===== src/rtl/trap_ctrl.sv =====
// Machine-mode trap controller: prioritises interrupts and synchronous exceptions at commit,
// issues CSR update strobes, redirects fetch through a valid/ready handshake and tracks M/U privilege.
//
// state    | meaning
// BOOT     | offering RESET_PC to fetch after reset
// RUN      | sampling commits for traps and mret
// TAKE     | one-cycle trap entry strobes (mepc/mcause/mtval, MIE push)
// RET      | one-cycle mret strobes (MIE pop, privilege restore)
// WAIT_ACK | redirect offered, waiting for fetch to accept
module trap_ctrl #(
    parameter int                XLEN     = 64,
    parameter int                NUM_IRQ  = 16,
    parameter logic [XLEN-1:0]   RESET_PC = XLEN'(64'h8000_0000)
) (
    input  logic                 clk,
    input  logic                 rst,
    input  logic                 commit_valid,
    input  logic [XLEN-1:0]      commit_pc,
    input  logic [XLEN-1:0]      commit_npc,
    input  logic [31:0]          commit_instr,
    input  logic [6:0]           exc_i,
    input  logic [XLEN-1:0]      exc_addr,
    input  logic [NUM_IRQ-1:0]   irq_pending_i,
    input  logic [NUM_IRQ-1:0]   irq_enable_i,
    input  logic                 mstatus_mie_i,
    input  logic [1:0]           mstatus_mpp_i,
    input  logic [XLEN-1:0]      mtvec_i,
    input  logic [XLEN-1:0]      mepc_i,
    input  logic                 redirect_ready,
    output logic                 redirect_valid,
    output logic [XLEN-1:0]      redirect_pc,
    output logic                 flush_o,
    output logic                 busy_o,
    output logic                 set_epc_o,
    output logic [XLEN-1:0]      epc_o,
    output logic                 set_cause_o,
    output logic [XLEN-1:0]      cause_o,
    output logic                 set_mtval_o,
    output logic [XLEN-1:0]      mtval_o,
    output logic                 mie_push_o,
    output logic                 mie_pop_o,
    output logic [1:0]           priv_o
);

    localparam int CW = 5;
    localparam logic [1:0] PRIV_M = 2'b11;
    localparam logic [1:0] PRIV_U = 2'b00;

    typedef enum logic [2:0] {
        S_BOOT,
        S_RUN,
        S_TAKE,
        S_RET,
        S_WAIT_ACK
    } state_t;

    state_t          state_q, state_d;
    logic            rv_q, rv_d;
    logic [XLEN-1:0] rpc_q, rpc_d;
    logic [1:0]      priv_q, priv_d;
    logic [1:0]      mpp_q, mpp_d;
    logic [XLEN-1:0] epc_q, epc_d;
    logic [XLEN-1:0] cause_q, cause_d;
    logic [XLEN-1:0] mtval_q, mtval_d;
    logic            mtval_en_q, mtval_en_d;

    logic [NUM_IRQ-1:0] irq_cand;
    logic               irq_hit;
    logic [CW-1:0]      irq_code;

    logic            trap_hit;
    logic            ret_hit;
    logic            intr;
    logic [CW-1:0]   code;
    logic [XLEN-1:0] trap_mtval;
    logic            trap_mtval_en;
    logic [XLEN-1:0] handler_pc;

    // Fixed order 11, 3, 7 overrides the descending scan of the remaining lines.
    always_comb begin
        irq_cand = irq_pending_i & irq_enable_i;
        irq_hit  = 1'b0;
        irq_code = '0;
        for (int i = 0; i < NUM_IRQ; i++) begin
            if (irq_cand[i] && i != 3 && i != 7 && i != 11) begin
                irq_hit  = 1'b1;
                irq_code = CW'(i);
            end
        end
        if (irq_cand[7]) begin
            irq_hit  = 1'b1;
            irq_code = CW'(7);
        end
        if (irq_cand[3]) begin
            irq_hit  = 1'b1;
            irq_code = CW'(3);
        end
        if (irq_cand[11]) begin
            irq_hit  = 1'b1;
            irq_code = CW'(11);
        end
        irq_hit = irq_hit && ((priv_q == PRIV_U) || mstatus_mie_i);
    end

    always_comb begin
        trap_hit      = 1'b1;
        ret_hit       = 1'b0;
        intr          = 1'b0;
        code          = '0;
        trap_mtval    = '0;
        trap_mtval_en = 1'b0;
        if (irq_hit) begin
            intr = 1'b1;
            code = irq_code;
        end else if (exc_i[0]) begin
            code          = CW'(0);
            trap_mtval    = commit_pc;
            trap_mtval_en = 1'b1;
        end else if (exc_i[1] || (exc_i[2] && priv_q == PRIV_U)) begin
            code          = CW'(2);
            trap_mtval    = {{(XLEN-32){1'b0}}, commit_instr};
            trap_mtval_en = 1'b1;
        end else if (exc_i[4]) begin
            code          = CW'(3);
            trap_mtval    = commit_pc;
            trap_mtval_en = 1'b1;
        end else if (exc_i[5]) begin
            code          = CW'(6);
            trap_mtval    = exc_addr;
            trap_mtval_en = 1'b1;
        end else if (exc_i[6]) begin
            code          = CW'(4);
            trap_mtval    = exc_addr;
            trap_mtval_en = 1'b1;
        end else if (exc_i[3]) begin
            code = (priv_q == PRIV_U) ? CW'(8) : CW'(11);
        end else if (exc_i[2]) begin
            trap_hit = 1'b0;
            ret_hit  = 1'b1;
        end else begin
            trap_hit = 1'b0;
        end
        handler_pc = {mtvec_i[XLEN-1:2], 2'b00};
        if (intr && mtvec_i[1:0] == 2'b01) begin
            handler_pc = handler_pc + (XLEN'(code) << 2);
        end
    end

    always_comb begin
        state_d    = state_q;
        rv_d       = rv_q;
        rpc_d      = rpc_q;
        priv_d     = priv_q;
        mpp_d      = mpp_q;
        epc_d      = epc_q;
        cause_d    = cause_q;
        mtval_d    = mtval_q;
        mtval_en_d = mtval_en_q;
        case (state_q)
            S_BOOT: begin
                if (rv_q && redirect_ready) begin
                    rv_d    = 1'b0;
                    state_d = S_RUN;
                end else begin
                    rv_d = 1'b1;
                end
            end
            S_RUN: begin
                if (commit_valid && trap_hit) begin
                    state_d    = S_TAKE;
                    rv_d       = 1'b1;
                    rpc_d      = handler_pc;
                    epc_d      = intr ? commit_npc : commit_pc;
                    cause_d    = {intr, {(XLEN-1-CW){1'b0}}, code};
                    mtval_d    = trap_mtval;
                    mtval_en_d = trap_mtval_en;
                end else if (commit_valid && ret_hit) begin
                    state_d = S_RET;
                    rv_d    = 1'b1;
                    rpc_d   = mepc_i;
                    mpp_d   = mstatus_mpp_i;
                end
            end
            S_TAKE, S_RET, S_WAIT_ACK: begin
                if (state_q == S_TAKE) priv_d = PRIV_M;
                if (state_q == S_RET)  priv_d = mpp_q;
                if (redirect_ready) begin
                    rv_d    = 1'b0;
                    state_d = S_RUN;
                end else begin
                    state_d = S_WAIT_ACK;
                end
            end
            default: state_d = S_BOOT;
        endcase
    end

    always_ff @(posedge clk or negedge rst) begin
        if (!rst) begin
            state_q    <= S_BOOT;
            rv_q       <= 1'b0;
            rpc_q      <= RESET_PC;
            priv_q     <= PRIV_M;
            mpp_q      <= PRIV_M;
            epc_q      <= '0;
            cause_q    <= '0;
            mtval_q    <= '0;
            mtval_en_q <= 1'b0;
        end else begin
            state_q    <= state_d;
            rv_q       <= rv_d;
            rpc_q      <= rpc_d;
            priv_q     <= priv_d;
            mpp_q      <= mpp_d;
            epc_q      <= epc_d;
            cause_q    <= cause_d;
            mtval_q    <= mtval_d;
            mtval_en_q <= mtval_en_d;
        end
    end

    assign redirect_valid = rv_q;
    assign redirect_pc    = rpc_q;
    assign busy_o         = (state_q != S_RUN);
    assign flush_o        = (state_q == S_TAKE) || (state_q == S_RET);
    assign set_epc_o      = (state_q == S_TAKE);
    assign set_cause_o    = (state_q == S_TAKE);
    assign set_mtval_o    = (state_q == S_TAKE) && mtval_en_q;
    assign mie_push_o     = (state_q == S_TAKE);
    assign mie_pop_o      = (state_q == S_RET);
    assign epc_o          = epc_q;
    assign cause_o        = cause_q;
    assign mtval_o        = mtval_q;
    assign priv_o         = priv_q;

endmodule


===== config.mk =====
export PLATFORM = asap7
export DESIGN_NAME = trap_ctrl
export DESIGN_NICKNAME = d
export VERILOG_FILES = /design/src/rtl/trap_ctrl.sv
export SDC_FILE = /design/constraint.sdc
export NUM_CORES = 1
export LEC_CHECK = 0
export ABC_AREA = 1
export BUFFER_PORTS_ARGS = -buffer_cell BUFx2_ASAP7_75t_R
export CORE_AREA = 1 1 23.2 23.4
export CORNER = TC
export CTS_BUF_LIST = BUFx4_ASAP7_75t_R
export DETAILED_ROUTE_END_ITERATION = 8
export DIE_AREA = 0 0 24.2 24.4
export HOLD_SLACK_MARGIN = 2.0
export PLACE_DENSITY = 0.81
export SYNTH_ARGS = -nofsm -noshare
export SYNTH_HDL_FRONTEND = slang
export SYNTH_SLANG_ARGS = --single-unit
export TNS_END_PERCENT = 10

===== constraint.sdc =====
# times in ps, capacitances in fF
create_clock -name clk -period 1290 [get_ports clk]
set_input_delay 0 -clock clk [delete_from_list [all_inputs] [get_ports clk]]
set_output_delay 0 -clock clk [all_outputs]
set_load 10 [all_outputs]

===== asap7_excerpts/config.mk =====
# Some lines of asap7/config.mk
# The design's config.mk overrides what is set with ?=.
export DONT_USE_CELLS          = *x1p*_ASAP7* *xp*_ASAP7*
export DONT_USE_CELLS          += SDF* ICG*
export MIN_ROUTING_LAYER       ?= M2
export MIN_CLK_ROUTING_LAYER   ?= M4
export MAX_ROUTING_LAYER       ?= M7

===== asap7_excerpts/tech.lef =====
# Some lines of asap7/lef/asap7_tech_1x_201209.lef
LAYER M2
  TYPE ROUTING ;
  DIRECTION HORIZONTAL ;
  WIDTH 0.018 ;
  PITCH 0.045 0.036 ;
END M2
LAYER M3
  TYPE ROUTING ;
  DIRECTION VERTICAL ;
  PITCH 0.036 ;
  WIDTH 0.018 ;
END M3
LAYER M4
  TYPE ROUTING ;
  DIRECTION HORIZONTAL ;
  PITCH 0.048 ;
  WIDTH 0.024 ;
END M4
LAYER M5
  TYPE ROUTING ;
  DIRECTION VERTICAL ;
  PITCH 0.048 ;
  WIDTH 0.024 ;
END M5
LAYER M6
  TYPE ROUTING ;
  DIRECTION HORIZONTAL ;
  PITCH 0.064 ;
  WIDTH 0.032 ;
END M6
LAYER M7
  TYPE ROUTING ;
  DIRECTION VERTICAL ;
  PITCH 0.064 ;
  WIDTH 0.032 ;
  TYPE ROUTING ;
  DIRECTION VERTICAL ;
END M7
# Some lines of asap7/lef/asap7sc7p5t_28_R_1x_220121a.lef
SITE asap7sc7p5t
  CLASS CORE ;
  SIZE 0.054 BY 0.270 ;
END asap7sc7p5t

===== asap7_excerpts/setRC.tcl =====
# Some lines of asap7/setRC.tcl
# kohm/um and fF/um, for estimates until the routed wires are extracted.
set_layer_rc -layer M2 -resistance 4.62311E-02 -capacitance 1.84542E-01
set_layer_rc -layer M3 -resistance 3.63251E-02 -capacitance 1.53955E-01
set_layer_rc -layer M4 -resistance 2.03083E-02 -capacitance 1.89434E-01
set_layer_rc -layer M5 -resistance 1.93005E-02 -capacitance 1.71593E-01
set_layer_rc -layer M6 -resistance 1.18619E-02 -capacitance 1.76146E-01
set_layer_rc -layer M7 -resistance 1.25311E-02 -capacitance 1.47030E-01
set_wire_rc -signal -resistance 3.23151E-02 -capacitance 1.73323E-01
set_wire_rc -clock -resistance 5.13971E-02 -capacitance 1.44549E-01

===== asap7_excerpts/cells.lib =====
/* Parts of the Liberty data used for synthesis and timing (excerpt, values as in the source). It
   holds, for a selection of cell families, the type with the most instances after synthesis of the
   first run. Some cells of the worst setup path after layout of the first run are included. Delay
   tables are given for some arcs of that path. Of an arc's conditions, only those that set its
   delay on the path are kept. The other tables are samples, cut to their first index points. Units
   and nominal conditions, the same in each file, are given once. Everything else is left out. */
/* asap7/lib/NLDM/asap7sc7p5t_AO_RVT_TT_nldm_211120.lib.gz */
library (asap7sc7p5t_AO_RVT_TT_nldm_211120) {
  delay_model : table_lookup;
  capacitive_load_unit (1,ff);
  leakage_power_unit : "1pW";
  time_unit : "1ps";
  voltage_unit : "1V";
  nom_temperature : 25;
  nom_voltage : 0.7;
  operating_conditions (PVT_0P7V_25C) {
    process : 1;
    temperature : 25;
    voltage : 0.7;
  }
  cell (AO21x1_ASAP7_75t_R) {
    area : 0.08748;
    leakage_power () {
      value : 121.333;
    }
    pin (Y) {
      direction : output;
      function : "(A1 * A2) + (B)";
    }
    pin (A1) {
      direction : input;
      capacitance : 0.556025;
      rise_capacitance : 0.556025;
      fall_capacitance : 0.547479;
    }
    pin (A2) {
      direction : input;
      capacitance : 0.57002;
      rise_capacitance : 0.57002;
      fall_capacitance : 0.56961;
    }
    pin (B) {
      direction : input;
      capacitance : 0.570737;
      rise_capacitance : 0.56451;
      fall_capacitance : 0.570737;
    }
  }
}
/* asap7/lib/NLDM/asap7sc7p5t_INVBUF_RVT_TT_nldm_220122.lib.gz */
library (asap7sc7p5t_INVBUF_RVT_TT_nldm_211120) {
  lu_table_template (delay_template_7x7_x1) {
    variable_1 : input_net_transition;
    variable_2 : total_output_net_capacitance;
  }
  cell (BUFx2_ASAP7_75t_R) {
    area : 0.0729;
    leakage_power () {
      value : 136.426;
    }
    pin (Y) {
      direction : output;
      function : "A";
      timing () {
        related_pin : "A";
        timing_sense : positive_unate;
        timing_type : combinational;
        cell_rise (delay_template_7x7_x1) {
          index_1 ("5, 10, 20, 40, 80, 160, 320");
          index_2 ("1.44, 2.88, 5.76, 11.52, 23.04, 46.08, 92.16");
          values ( \
            "17.1391, 20.4947, 26.5415, 38.1179, 60.9729, 106.576, 197.685", \
            "18.9382, 22.2233, 28.3809, 39.8884, 62.7182, 108.327, 199.436", \
            "22.2077, 25.515, 31.5351, 43.0399, 65.9169, 111.526, 202.637", \
            "27.6291, 31.04, 37.1229, 48.6769, 71.4952, 117.088, 208.215", \
            "34.9755, 38.488, 44.615, 56.2311, 79.1033, 124.755, 215.846", \
            "44.65, 48.4698, 54.6971, 66.3408, 89.2373, 135.164, 226.117", \
            "56.8816, 61.3067, 67.9985, 79.7046, 102.412, 148.057, 239.265" \
          );
        }
      }
    }
    pin (A) {
      direction : input;
      capacitance : 0.534279;
      rise_capacitance : 0.534279;
      fall_capacitance : 0.53423;
    }
  }
  cell (INVx1_ASAP7_75t_R) {
    area : 0.04374;
    leakage_power () {
      value : 51.1588;
    }
    pin (Y) {
      direction : output;
      function : "!A";
    }
    pin (A) {
      direction : input;
      capacitance : 0.619928;
      rise_capacitance : 0.619928;
      fall_capacitance : 0.619647;
    }
  }
}
/* asap7/lib/NLDM/asap7sc7p5t_OA_RVT_TT_nldm_211120.lib.gz */
library (asap7sc7p5t_OA_RVT_TT_nldm_211120) {
  lu_table_template (delay_template_7x7_x1) {
    variable_1 : input_net_transition;
    variable_2 : total_output_net_capacitance;
  }
  cell (OAI21x1_ASAP7_75t_R) {
    area : 0.11664;
    pin (Y) {
      direction : output;
      function : "(!A1 * !A2) + (!B)";
      timing () {
        related_pin : "B";
        timing_sense : negative_unate;
        timing_type : combinational;
        when : "(!A1 * A2)";
        cell_rise (delay_template_7x7_x1) {
          index_1 ("5, 10, 20, 40, 80, 160, 320");
          index_2 ("0.72, 1.44, 2.88, 5.76, 11.52, 23.04, 46.08");
          values ( \
            "5.88369, 7.38164, 10.3578, 16.1743, 27.6714, 50.6539, 96.2304", \
            "7.60253, 9.22537, 12.1412, 17.976, 29.5605, 52.441, 97.9558", \
            "10.0604, 12.2765, 15.8883, 21.7398, 33.3176, 56.1454, 101.611", \
            "13.3827, 16.5399, 21.5145, 29.0774, 40.9278, 63.4128, 109.339", \
            "17.9001, 22.2885, 29.1687, 39.7426, 55.1024, 79.0053, 123.973", \
            "23.9921, 30.0369, 39.4875, 54.3169, 75.889, 107.361, 154.853", \
            "32.6278, 40.5544, 53.4187, 73.6242, 103.975, 147.918, 211.22" \
          );
        }
      }
    }
    pin (A1) {
      direction : input;
      capacitance : 1.1124;
      rise_capacitance : 1.1124;
      fall_capacitance : 1.09705;
    }
    pin (A2) {
      direction : input;
      capacitance : 0.952497;
      rise_capacitance : 0.952497;
      fall_capacitance : 0.952422;
    }
    pin (B) {
      direction : input;
      capacitance : 1.25069;
      rise_capacitance : 1.24855;
      fall_capacitance : 1.25069;
    }
  }
}
/* asap7/lib/NLDM/asap7sc7p5t_SEQ_RVT_TT_nldm_220123.lib */
library (asap7sc7p5t_SEQ_RVT_TT_nldm_220123) {
  power_lut_template (passive_power_template_7x1) {
    variable_1 : input_transition_time;
  }
  cell (DFFASRHQNx1_ASAP7_75t_R) {
    area : 0.37908;
    leakage_power () {
      value : 288.555;
    }
    pin (QN) {
      direction : output;
      function : "IQN";
    }
    pin (CLK) {
      direction : input;
      capacitance : 0.462899;
      rise_capacitance : 0.462899;
      fall_capacitance : 0.461096;
      internal_power () {
        when : "(!D * !RESETN * !SETN * !QN)";
        rise_power (passive_power_template_7x1) {
          index_1 ("5, 10");
          values ( \
            "0.267014, 0.264108" \
          );
        }
      }
    }
    pin (D) {
      direction : input;
      capacitance : 0.561679;
      rise_capacitance : 0.561679;
      fall_capacitance : 0.558755;
    }
    pin (RESETN) {
      direction : input;
      capacitance : 0.73979;
      rise_capacitance : 0.73979;
      fall_capacitance : 0.737324;
    }
    pin (SETN) {
      direction : input;
      capacitance : 1.07945;
      rise_capacitance : 1.07724;
      fall_capacitance : 1.07945;
    }
    ff (IQN,IQNN) {
      clear : "!SETN";
      clocked_on : "CLK";
      next_state : "!D";
      preset : "!RESETN";
    }
  }
}

======== Word level (Yosys, flattened, before mapping) ========
Cells that the tools add are included.
storage, ports and cells
  bits in registers ....................... 207
  input bits .............................. 398
  output and inout port bits .............. 266
  logic and storage cells ................. 126
cells by class
  $add $sub $neg .......................... 1
  eq/ne operators ......................... 9
  muxes and demuxes ....................... 83
  bitwise operators ....................... 2
  reductions and logical operators ........ 22
operator list
  kind                number
  $mux 64             10
  $add 64x7->64       1
  $mux 4              15
  $mux 1              43
  $mux 3              7
  $and 16x16->16      1
  $mux 5              2
  $pmux 3 s3          1
  $mux 2              4
  $reduce_and 2->1    4
  $logic_and 1x1->1   7
  $eq 3x2->1 const B  2
  $reduce_and 3->1    2
  $ne 2x2->1 const B  2
  $reduce_bool 2->1   2
  $eq 3x1->1 const B  1
  $eq 3x3->1 const B  1
  $logic_not 3->1     1
  $logic_or 1x1->1    3
  $ne 3x1->1 const B  1
  $ne 3x3->1 const B  1
  $pmux 1 s3          1
  $reduce_bool 3->1   1
  $reduce_or 3->1     1
  other kinds (3)     3

======== Depth between registers and ports, before layout ========
Gate-level depths: netlist of the first run.
  word-level depth ........................ 23
  depth in mapped cells ................... 19
  mapped depth without buffers ............ 19

======== Worst setup path after synthesis of the first run ========
OpenSTA, ideal clock, no wires.
  path kind ............................... register -> register
  start point ............................. reg priv_q[1] (netlist: priv_o[1])
  end point ............................... reg rpc_q[50] (netlist: redirect_pc[50])
  library setup time ...................... 24.4 ps
  data arrival time ....................... 454.9 ps
  required time ........................... 1265.6 ps
  path slack .............................. 810.7 ps
  stages on the path, launching flop included .. 16
  buffers on the path ..................... 0
  period minus slack after synthesis ...... 479.3 ps
  cells stage by stage .................... DFFASRHQNx1 > NAND2x1 > AND2x2 > AOI21x1 > AND2x2 > INVx1 > OAI21x1 > NOR2x2 > FAx1 > OAI21x1 > NAND3x1 > NOR2x2 > AND2x2 > NAND3x1 > AOI21x1 > OAI21x1
on the way
  word-level cells in the longest chain between the ends .. 12
  elaborated cells between the ends (all ways) .. 28
  those cells by class .................... add/sub: 1; mux: 17; reduce/logical: 10
ends and longest elaborated chain
  what                    RTL line       RTL
  from (decl)             60             logic [1:0] priv_q, priv_d;
  from (signal assigned)  213            priv_q <= priv_d;
  $logic_not 2->1 (*)     102, 119, 136
  $mux 2                  136            code = (priv_q == PRIV_U) ? CW'(8) : CW'(11);
  $mux 4                  135            end else if (exc_i[3]) begin
  $mux 4                  131            end else if (exc_i[6]) begin
  $mux 4                  127            end else if (exc_i[5]) begin
  $mux 4                  123            end else if (exc_i[4]) begin
  $mux 4                  119            end else if (exc_i[1] || (exc_i[2] && priv_q == PRIV_U)) begin
  $mux 5                  115            end else if (exc_i[0]) begin
  $mux 5                  112            if (irq_hit) begin
  $add 64x7->64           145            handler_pc = handler_pc + (XLEN'(code) << 2);
  $mux 64                 144            if (intr && mtvec_i[1:0] == 2'b01) begin
  $mux 64                 169            if (commit_valid && trap_hit) begin
  to (signal assigned)    212            rpc_q <= rpc_d;
  to (decl)               59             logic [XLEN-1:0] rpc_q, rpc_d;
Mark *: on every way between the ends. The rest lies on a longest branch, timed or not.
A chain may end at the register's enable or synchronous reset.

======== Final worst setup path of the first run ========
  start point ............................. reg priv_q[1] (netlist: priv_o[1])
  end point ............................... reg rpc_q[31] (netlist: redirect_pc[31])
Same word-level chain as after synthesis.

======== Cells and area after synthesis of the first run, for the excerpt's cell types ========
cells by type
  library cell      number  area (um2)
  INVx1             308     13.472
  DFFASRHQNx1       206     78.090
  AO21x1            201     17.583
  BUFx2             150     10.935
  OAI21x1           115     13.414
  other types (35)  809     85.162
  all cells         1789    218.656

======== Worst setup path after layout of the first run, arc by arc ========
Extracted parasitics: loads include the wires, and delays are computed at the effective capacitance, not at the whole load.
launch
  path kind ............................... register -> register
  clock arrival at the launching flip-flop .. 99.1 ps
arc by arc
  library cell  arc      edges       input wire delay (ps)  input slew (ps)  fanout  load (fF)  cell delay (ps)
  DFFASRHQNx1   CLK->QN  rise->rise  0.0                    18.8             3       3.36       71.9
  NAND2x1       B->Y     rise->fall  0.3                    44.2             3       2.94       24.0
  OAI21x1       A2->Y    fall->rise  0.2                    29.2             35      30.19      127.5
  NOR2x1        B->Y     rise->fall  1.4                    279.8            2       1.30       42.0
  INVx1         A->Y     fall->rise  0.1                    50.1             2       1.83       24.7
  NOR2x1        B->Y     rise->fall  0.2                    29.1             3       2.78       22.3
  NAND2x1       A->Y     fall->rise  0.1                    25.8             1       1.07       19.0
  NOR2x1        B->Y     rise->fall  0.1                    19.5             2       1.95       16.4
  INVx1         A->Y     fall->rise  0.1                    20.3             2       1.49       15.5
  OR3x1         A->Y     rise->rise  0.2                    18.3             5       4.26       31.5
  AO21x2        A1->Y    rise->rise  0.5                    42.1             43      50.04      111.2
  INVx3         A->Y     rise->fall  21.6                   256.1            37      38.63      108.4
  BUFx3         A->Y     fall->fall  2.0                    165.9            43      56.78      85.0
  OAI21x1       B->Y     fall->rise  53.6                   218.0            1       0.59       25.9
  BUFx2         A->Y     rise->rise  0.0                    44.7             1       1.36       28.3
  OAI22x1       A2->Y    rise->fall  0.2                    11.4             1       0.56       10.4
  BUFx2         A->Y     fall->fall  0.0                    37.3             1       1.00       28.4
  BUFx2         A->Y     fall->fall  0.1                    9.0              1       0.86       18.6
  BUFx2         A->Y     fall->fall  0.1                    7.7              1       0.82       18.0
end of the path
  data arrival time ....................... 1008.9 ps
  required time ........................... 1382.3 ps
  path slack .............................. 373.4 ps

==> results.json, run 1 <==
{
  "drt_iter0_drc": 857,
  "cts-root-buf": "BUFx4",
  "synth_top_area_share_pct": 35.7,
  "setup_viol_count_final": 0,
  "synth_common_cells": "INVx1 (308), DFFASRHQNx1 (206), AO21x1 (201), BUFx2 (150), NOR2x1 (142)",
  "firstDrtPassIters": 7,
  "grt-ovfl-total": 0,
  "finalHoldViolCount": 0,
  "n_antenna_cell": 0,
  "grt_start_max_net_pins": 113,
  "drv_cap": 0,
  "clk_path_buf_depth": 3,
  "core_area_sq_um": 490,
  "wl_m2_um": 2480,
  "finalCritPeriodShare_pct": 71.1,
  "h-tree-depth": 2,
  "grt_pass1_wl_um": 12100,
  "synth_area_leader_cell": "DFFASRHQNx1",
  "wl_m4_um": 2200,
  "fp.dieH_um": 24.4,
  "ir_drop_uv": 1830,
  "switching_share_pct": 51.6,
  "period_needed_ps": 917,
  "grtUsageTotal_pct": 16.3,
  "final_max_slew_viol_count": 40,
  "cts_tree": "done",
  "routed_wl_um": 10600,
  "path_max_fanout": 43,
  "layout.nets": 4076,
  "detail_route.vias_per_cell": 7.31,
  "synthMostInstantiatedCell": "INVx1",
  "place_congestion": 0.631,
  "cts.clk_slew.worst_paths_ps": 19,
  "outcome": "finished, violations left",
  "cts_hold_buf": 551,
  "min_to": "redirect_valid$_DFFE_PN0P_",
  "insertion_delay_ps": 100,
  "crit_path_end_kind": "flop",
  "drc": 0,
  "cts.sinks": 206,
  "cts_made_buffers": 38,
  "area_growth_syn_to_layout_pct": 63.2,
  "relSlewSlack_pct": -7.25,
  "reg2reg_slack_ps": 373,
  "clockPowerShare_pct": 9.5,
  "seq_area_frac_synth_pct": 35.7,
  "p_int_uw": 768,
  "fin_setup_tns_ps": 0,
  "p_sw_uw": 821,
  "port_buffers": 604,
  "yosys_warnings": 1,
  "dp_hpwl_um": 5790,
  "worstMarginPinSlew_ps": 343,
  "die_area_sq_um": 590,
  "path_class": "flop to flop",
  "clock_skew_ps": 8.99,
  "yosys.cell_types.count": 40,
  "violations": "max-slew violations",
  "cts_setup_buffers": 0,
  "start_kind": "flop",
  "hp-class": "input pin to flop",
  "required_ps": 1382,
  "min_path_cells": 6,
  "wl_per_cell_um": 2.75,
  "leakage_uw": 0.269,
  "reg2reg_from": "priv_o[1]$_DFFE_PN1P_",
  "rows": 82,
  "synth_cells": 1789,
  "final_antenna_net_count": 0,
  "hold_start": "commit_valid",
  "synth-seq-cells": 206,
  "combPwrFrac_pct": 67.3,
  "synth_flop_cell": "DFFASRHQNx1",
  "io_pins": 664,
  "synthArstFlopShare_pct": 100,
  "grt_pass1_vias": 21400,
  "synth_area_leaders": "DFFASRHQNx1 (36%), AO21x1 (8.0%), INVx1 (6.2%)",
  "vias": 28200,
  "timing.rr.end": "redirect_pc[31]$_DFFE_PN1P_",
  "die_width_um": 24.2,
  "rsz0062_at_grt": "false",
  "p_seq_share_pct": 23.2,
  "critPathLaunch": "priv_o[1]$_DFFE_PN1P_",
  "route.m3.wl_um": 5060,
  "synth_area_sq_um": 219,
  "whs_ps": 6.45,
  "cp_data_arrival_time_ps": 1009,
  "syn_area_per_cell_sq_um": 0.122,
  "powerDensity_nw_per_um2": 4450,
  "layout-drive-gt1-share_pct": 54.2,
  "start_util_pct": 44.6,
  "reg2regPathDepth": 18,
  "fmax_mhz": 1090
}
-- final cells by class --
class	instances	area, sq um
well taps	164	4.78
clock inverters	8	0.539
fillers	1645	133
multi-input cells	1115	115
inverters	310	13.6
flip-flops and latches	206	78.1
clock buffers	52	5.31
tie cells	265	11.6
repair buffers	1741	127
-- how the worst max path moves through the flow --
stage	to	slack (ps)	depth (start not counted)
6_report	redirect_pc[31]$_DFFE_PN1P_	373	18
5_1_grt	redirect_pc[31]$_DFFE_PN1P_	357	18
4_1_cts	redirect_pc[17]$_DFFE_PN0P_	430	18
3_5_place_dp	redirect_pc[17]$_DFFE_PN0P_	481	15
3_3_place_gp	redirect_pc[17]$_DFFE_PN0P_	492	15
2_1_floorplan	redirect_pc[50]$_DFFE_PN0P_	811	15
-- per-layer routing --
layer  vias up  track usage (%)  share of wire, %
M5           8             5.89               8.3
M1        9397                -                 -
M3        4258             34.1                48
M2       13800             31.0                23
M6           2                0             0.028
M4         816             8.88                21
M7           -                0             0.028
-- worst max-delay path: stages, from the launching register on --
cell and delay, ps:
DFFASRHQNx1 72, NAND2x1 24, OAI21x1 127, NOR2x1 42
INVx1 25, NOR2x1 22, NAND2x1 19, NOR2x1 16
INVx1 16, OR3x1 31, AO21x2 111, INVx3 108
BUFx3 85, OAI21x1 26, BUFx2 28, OAI22x1 10
BUFx2 28, BUFx2 19, BUFx2 18
-- flip-flops by register name, summed over array words and instances, names as in the netlist --
| name | flops |
|---|---|
| priv_o | 2 |
| redirect_pc | 64 |
| mtval_o | 64 |
| redirect_valid | 1 |
| state_q | 3 |
| mpp_q | 2 |
| cause_o | 5 |
| epc_o | 64 |
| mtval_en_q | 1 |
-- cells in the final DEF (no fill, tap or decap), types with 36 or more instances in the layout --
| cell type | n |
|---|---|
| AOI21x1 | 41 |
| NAND2x1 | 95 |
| AND4x1 | 36 |
| BUFx4 | 52 |
| BUFx2 | 1727 |
| OAI21x1 | 115 |
| AND3x1 | 92 |
| INVx1 | 307 |
| TIELOx1 | 59 |
| TIEHIx1 | 206 |
| AND2x2 | 126 |
| AO21x1 | 200 |
| DFFASRHQNx1 | 206 |
| AO22x1 | 41 |
| NOR2x1 | 142 |
-- through the flow --
stage	instance area (sq um)	setup slack (ps)	cells	util (%)	total power (uW)
global placement	269	492	2676	54.8	1180
floorplan	230	811	2052	-	1010
CTS	315	430	3287	64.3	1430
finish	357	373	3861	72.8	1590
detailed placement	269	481	2676	54.8	1190
global route	357	357	3861	72.8	1610
-- kinds of logic (layout without fill, tap and decap cells) --
| logic type | Yosys count | in the layout | share of synthesized area (%) |
|---|---|---|---|
| simple gates | 572 | 572 | 25.3 |
| compound gates | 523 | 523 | 26.0 |
| buf+inv | 466 | 2111 | 11.5 |
| flops | 206 | 206 | 35.7 |
| xor+xnor | 19 | 19 | 1.41 |
| other cells | 2 | 265 | 0.0400 |
| fa+ha+maj | 1 | 1 | 0.0934 |
-- power by group through the flow --
stage                     clock [uW]  combinational (uW)  sequential [uW]
after detailed placement           0                 825              361
after global placement             0                 820              359
after global routing             157                1090              370
after CTS                        145                 932              356
final                            151                1070              368
after floorplan                    0                 656              354
(Power assumes the default switching activity.)
==> run 2, diff against run 1 <==
- PLACE_DENSITY: 0.81 -> 0.84
- clock period: 1290 -> 760 ps (I/O delays scaled with it)
==> run 2 against run 1 <==
  * The run still ends with max-slew violations unresolved
  * Cell area grew 0.13%
  * Core utilization is 0.095 points higher
  * Combinational power grew 70%
  * Flip-flop and latch count is the same
  * Largest cell class unchanged
==> results.json, run 2 (synthesis results as in run 1) <==
{
  "grt_start_max_net_pins": 131,
  "clk_path_buf_depth": 3,
  "violations": "max-slew violations",
  "layout_commonest_cell": "BUFx2",
  "final_cell_mix": "BUFx2 (1732), INVx1 (307), DFFASRHQNx1 (206), TIEHIx1 (206), AO21x1 (200)",
  "grt_pass1_vias": 21800,
  "finalHoldViolCount": 0,
  "n_antenna_cell": 0,
  "crit_path_end_kind": "flop",
  "drv_cap": 0,
  "area_growth_syn_to_layout_pct": 63.4,
  "p_sw_uw": 1400,
  "setup_viol_count_final": 0,
  "h-tree-depth": 2,
  "cts_tree": "done",
  "whs_ps": 5.86,
  "final_antenna_net_count": 0,
  "switching_share_pct": 51.9,
  "clockPowerShare_pct": 9.3,
  "rows": 82,
  "worstMarginPinSlew_ps": 362,
  "path_class": "flop to flop",
  "wl_per_cell_um": 2.83,
  "p_total_uw": 2700,
  "path_max_fanout": 34,
  "die_width_um": 24.2,
  "clock_skew_ps": 8.88,
  "fill_cells": 1618,
  "p_int_uw": 1300,
  "layout.nets": 4083,
  "vias": 28700,
  "final_util_pct": 72.9,
  "firstDrtPassIters": 4,
  "layout-drive-gt1-share_pct": 54.3,
  "port_buffers": 604,
  "fp.dieH_um": 24.4,
  "grt_pass1_wl_um": 12100,
  "powerDensity_nw_per_um2": 7560,
  "required_ps": 838,
  "routed_wl_um": 10900,
  "dp_hpwl_um": 5850,
  "grtUsageTotal_pct": 16.3,
  "fin_setup_tns_ps": 0,
  "cts_made_buffers": 38,
  "grt-ovfl-total": 0,
  "drc": 0,
  "ir_drop_uv": 3450,
  "hp-class": "input pin to flop",
  "place_congestion": 0.644,
  "finalCritPeriodShare_pct": 89.7,
  "start_util_pct": 44.6,
  "cts.sinks": 206,
  "insertion_delay_ps": 97,
  "core_area_sq_um": 490,
  "period_needed_ps": 682,
  "rsz0062_at_grt": "false",
  "p_seq_share_pct": 23.2,
  "cts.clk_slew.worst_paths_ps": 24,
  "start_kind": "flop",
  "cp_data_arrival_time_ps": 760,
  "fmax_mhz": 1470,
  "cts-root-buf": "BUFx4",
  "drt_iter0_drc": 885,
  "outcome": "finished, violations left",
  "leakage_uw": 0.270,
  "relSlewSlack_pct": -13.1,
  "detail_route.vias_per_cell": 7.41,
  "io_pins": 664,
  "die_area_sq_um": 590,
  "combPwrFrac_pct": 67.5,
  "final_max_slew_viol_count": 30
}
==> run 2: cell types whose count changed in the layout (fill, tap and decap cells not counted), sizes merged <==
cell and change:
BUF +4, INV +4
==> run 2: area by class of cell <==
cell class / instances / area, sq um / area share (%)
tie: 265 / 11.6 / 3.24
multi-input combinational: 1115 / 115 / 32.3
timing repair buffer: 1748 / 128 / 35.8
sequential: 206 / 78.1 / 21.9
clock buffer: 49 / 5.00 / 1.40
clock inverter: 12 / 0.714 / 0.200
tap: 164 / 4.78 / 1.34
inverter: 310 / 13.6 / 3.81
==> run 2: final timing paths <==
path | cells after the start | endpoint | from | slack [ps]
min in group asynchronous | 7 | redirect_pc[46]$_DFFE_PN0P_ | rst | 11
worst min-delay path | 7 | epc_o[15]$_DFFE_PN0P_ | commit_npc[15] | 6
worst max register to register | 20 | redirect_pc[50]$_DFFE_PN0P_ | priv_o[1]$_DFFE_PN1P_ | 78
worst min register to register | 1 | priv_o[1]$_DFFE_PN1P_ | mpp_q[1]$_DFFE_PN1P_ | 59
worst max-delay path | 20 | redirect_pc[50]$_DFFE_PN0P_ | priv_o[1]$_DFFE_PN1P_ | 78
max in group asynchronous | 7 | priv_o[1]$_DFFE_PN1P_ | rst | 633
==> run 2: metrics by stage <==
step	instance area (sq um)	setup WS [ps]	instances
after floorplan	230	281	2052
after global placement	269	178	2678
after detailed placement	269	164	2678
after CTS	315	125	3288
after global routing	357	68.9	3869
final	357	78.0	3869
==> run 2: worst max-delay path, cell delays in order (launching register included) <==
cell and delay [ps]:
DFFASRHQNx1 70, NAND2x1 23, OAI21x1 26, NOR2x1 18
AND2x2 60, INVx1 35, NOR2x2 52, OAI21x1 53
OA21x2 38, OAI21x1 33, NAND3x1 42, NOR2x2 28
AND2x2 35, NAND3x1 15, BUFx2 22, AOI21x1 9
BUFx2 30, OAI21x1 12, BUFx2 20, BUFx2 17
BUFx2 18
==> run 2: timing repair <==
item	in CTS	in global routing
setup buffers	0	0
endpoints found under the setup margin	0	0
hold endpoints to repair	284	187
hold buffers	549	581
==> run 2: metal layers <==
layer	vias up	wire, um	global-route usage, %
M3	4383	5230	34.8
M2	13900	2530	30.8
M6	0	9	0
M7	-	0	0
M4	945	2170	8.32
M5	18	999	5.99
M1	9410	-	-
==> run 2: power groups by stage <==
stage | registers, uW | logic [uW] | clock network [uW]
CTS | 605 | 1590 | 242
global placement | 609 | 1400 | 0
global route | 629 | 1850 | 263
finish | 626 | 1820 | 252
floorplan | 601 | 1110 | 0
detailed placement | 612 | 1410 | 0
==> run 3, diff against run 2 <==
- PLACE_DENSITY: 0.84 -> 0.77
==> run 3 against run 2 <==
  * The flow now finishes without violations
  * First-iteration DRC count decreased by 15%
  * Combinational power hardly changed
  * Hold slack improved by 0.36 ps
  * Critical path depth is 1 higher
  * Register-to-register slack worse by 9.8 ps
  * Core utilization is 0.31 points higher
  * Highest routed layer is now M7
==> results.json, run 3 (synthesis results as in run 1) <==
{
  "path_class": "flop to flop",
  "wl_per_cell_um": 2.68,
  "detail_route.vias_per_cell": 7.21,
  "grt-ovfl-total": 0,
  "finalHoldViolCount": 0,
  "crit_top_cell": "BUFx2",
  "timing.rr.end": "redirect_pc[47]$_DFFE_PN0P_",
  "cts_hold_buf": 550,
  "rsz0062_at_grt": "false",
  "grt_pass1_vias": 21200,
  "path_max_fanout": 34,
  "fp.dieH_um": 24.4,
  "dp_hpwl_um": 6020,
  "vias": 28000,
  "reg2reg_slack_ps": 68,
  "die_width_um": 24.2,
  "min_to": "mtval_o[45]$_DFFE_PN0P_",
  "grtUsageTotal_pct": 16.5,
  "cts.clk_slew.worst_paths_ps": 19,
  "final_cell_mix": "BUFx2 (1749), INVx1 (307), DFFASRHQNx1 (206), TIEHIx1 (206), AO21x1 (200)",
  "area_growth_syn_to_layout_pct": 64.1,
  "finalCritPeriodShare_pct": 91.0,
  "layout.nets": 4103,
  "clk_path_buf_depth": 3,
  "grt_start_max_net_pins": 129,
  "hold_start": "exc_addr[45]",
  "firstDrtPassIters": 6,
  "h-tree-depth": 2,
  "crit_path_end_kind": "flop",
  "period_needed_ps": 692,
  "drt_iter0_drc": 755,
  "powerDensity_nw_per_um2": 7510,
  "cts_tree": "done",
  "max_stage_delay_ps": 72,
  "hp-class": "input pin to flop",
  "relSlewSlack_pct": 0.730,
  "wl_m4_um": 2080,
  "setup_viol_count_final": 0,
  "switching_share_pct": 51.6,
  "reg2regPathDepth": 21,
  "p_seq_share_pct": 23.1,
  "clock_skew_ps": 8.61,
  "combPwrFrac_pct": 67.5,
  "fmax_mhz": 1450,
  "core_area_sq_um": 490,
  "leakage_uw": 0.272,
  "cts_setup_buffers": 0,
  "path_cells": "NAND2x1 -> OAI21x1 -> NOR2x1 -> AND2x2 -> INVx1 -> NOR2x2 -> OAI21x1 -> NAND2x2 -> NOR2x2 -> NAND3x1 -> AOI21x1 -> NAND3x2 -> NOR2x2 -> NAND3x1 -> BUFx2 -> AOI21x1 -> BUFx2 -> OAI21x1 -> BUFx2 -> BUFx2 -> BUFx2",
  "layout_commonest_cell": "BUFx2",
  "clockPowerShare_pct": 9.4,
  "drv_cap": 0,
  "stdcell_area_sq_um": 359,
  "die_area_sq_um": 590,
  "cp_data_arrival_time_ps": 774,
  "wl_m2_um": 2500,
  "grt_pass1_wl_um": 12100,
  "final_max_slew_viol_count": 0,
  "p_int_uw": 1300,
  "route.m3.wl_um": 5000,
  "start_util_pct": 44.6,
  "reg2reg_from": "priv_o[0]$_DFFE_PN1P_",
  "place_congestion": 0.641,
  "insertion_delay_ps": 100,
  "placed_area_sq_um": 269,
  "routed_wl_um": 10400,
  "min_path_cells": 7,
  "p_sw_uw": 1390,
  "outcome": "finished, final reports clean",
  "drc": 0,
  "port_buffers": 604,
  "layout-drive-gt1-share_pct": 54.5,
  "cts-root-buf": "BUFx4",
  "ir_drop_uv": 3810,
  "worstMarginPinSlew_ps": 318,
  "cts_made_buffers": 39,
  "io_pins": 664,
  "fin_setup_tns_ps": 0,
  "cts.sinks": 206,
  "cpMaxStageDelayCell": "DFFASRHQNx1",
  "required_ps": 842,
  "critPathLaunch": "priv_o[0]$_DFFE_PN1P_",
  "final_antenna_net_count": 0,
  "rows": 82,
  "n_antenna_cell": 0,
  "start_kind": "flop"
}
[run 3: changes by cell type in the layout (fill, tap and decap cells not counted), sizes merged]
cell / delta
BUF: +19
INV: +1
[run 3: layout make-up]
| cell class | instances | area [sq um] |
|---|---|---|
| well taps | 164 | 4.78 |
| inverters | 310 | 13.6 |
| repair buffers | 1767 | 129 |
| tie cells | 265 | 11.6 |
| fillers | 1793 | 131 |
| multi-input cells | 1115 | 115 |
| clock inverters | 13 | 0.816 |
| flip-flops and latches | 206 | 78.1 |
| clock buffers | 49 | 5.00 |
[run 3: worst max-delay path by stage]
stage / slack, ps / cells after the start / end
2_1_floorplan: 281 / 15 / redirect_pc[50]$_DFFE_PN0P_
3_3_place_gp: 164 / 17 / redirect_pc[25]$_DFFE_PN0P_
3_5_place_dp: 161 / 17 / redirect_pc[25]$_DFFE_PN0P_
4_1_cts: 113 / 20 / redirect_pc[25]$_DFFE_PN0P_
5_1_grt: 50 / 21 / redirect_pc[55]$_DFFE_PN0P_
6_report: 68 / 21 / redirect_pc[47]$_DFFE_PN0P_
[run 3: through the flow]
step | util (%) | hold slack, ps | power (uW) | setup WS [ps] | std cells
after floorplan | - | -26.7 | 1710 | 281 | 2052
after global placement | 54.9 | 21.0 | 2010 | 164 | 2680
after detailed placement | 54.9 | 21.3 | 2020 | 161 | 2680
after CTS | 64.3 | -58.9 | 2440 | 113 | 3292
after global routing | 73.2 | 0.792 | 2740 | 50.4 | 3889
final | 73.2 | 6.22 | 2690 | 68.2 | 3889
[run 3: metal layers]
layer / GRT usage (%) / vias up / part of all wire, %
M1: - / 9450 / -
M2: 31.9 / 13800 / 24
M3: 33.4 / 3994 / 48
M4: 9.22 / 753 / 20
M5: 6.47 / 16 / 7.9
M6: 0 / 2 / 0.077
M7: 0 / - / 0.048
[run 3: critical path: cells and delay by family (launching register included)]
kind / cells / cell delay, ps
buf+inv: 6 / 137
compound gates: 5 / 126
simple gates: 10 / 330
flops: 1 / 72
[run 3: power groups by stage]
stage          clock [uW]  combinational [uW]  sequential, uW
2_1_floorplan           0                1110             601
3_5_place_dp            0                1410             612
6_report              254                1820             622
3_3_place_gp            0                1400             609
5_1_grt               262                1850             625
4_1_cts               246                1590             605
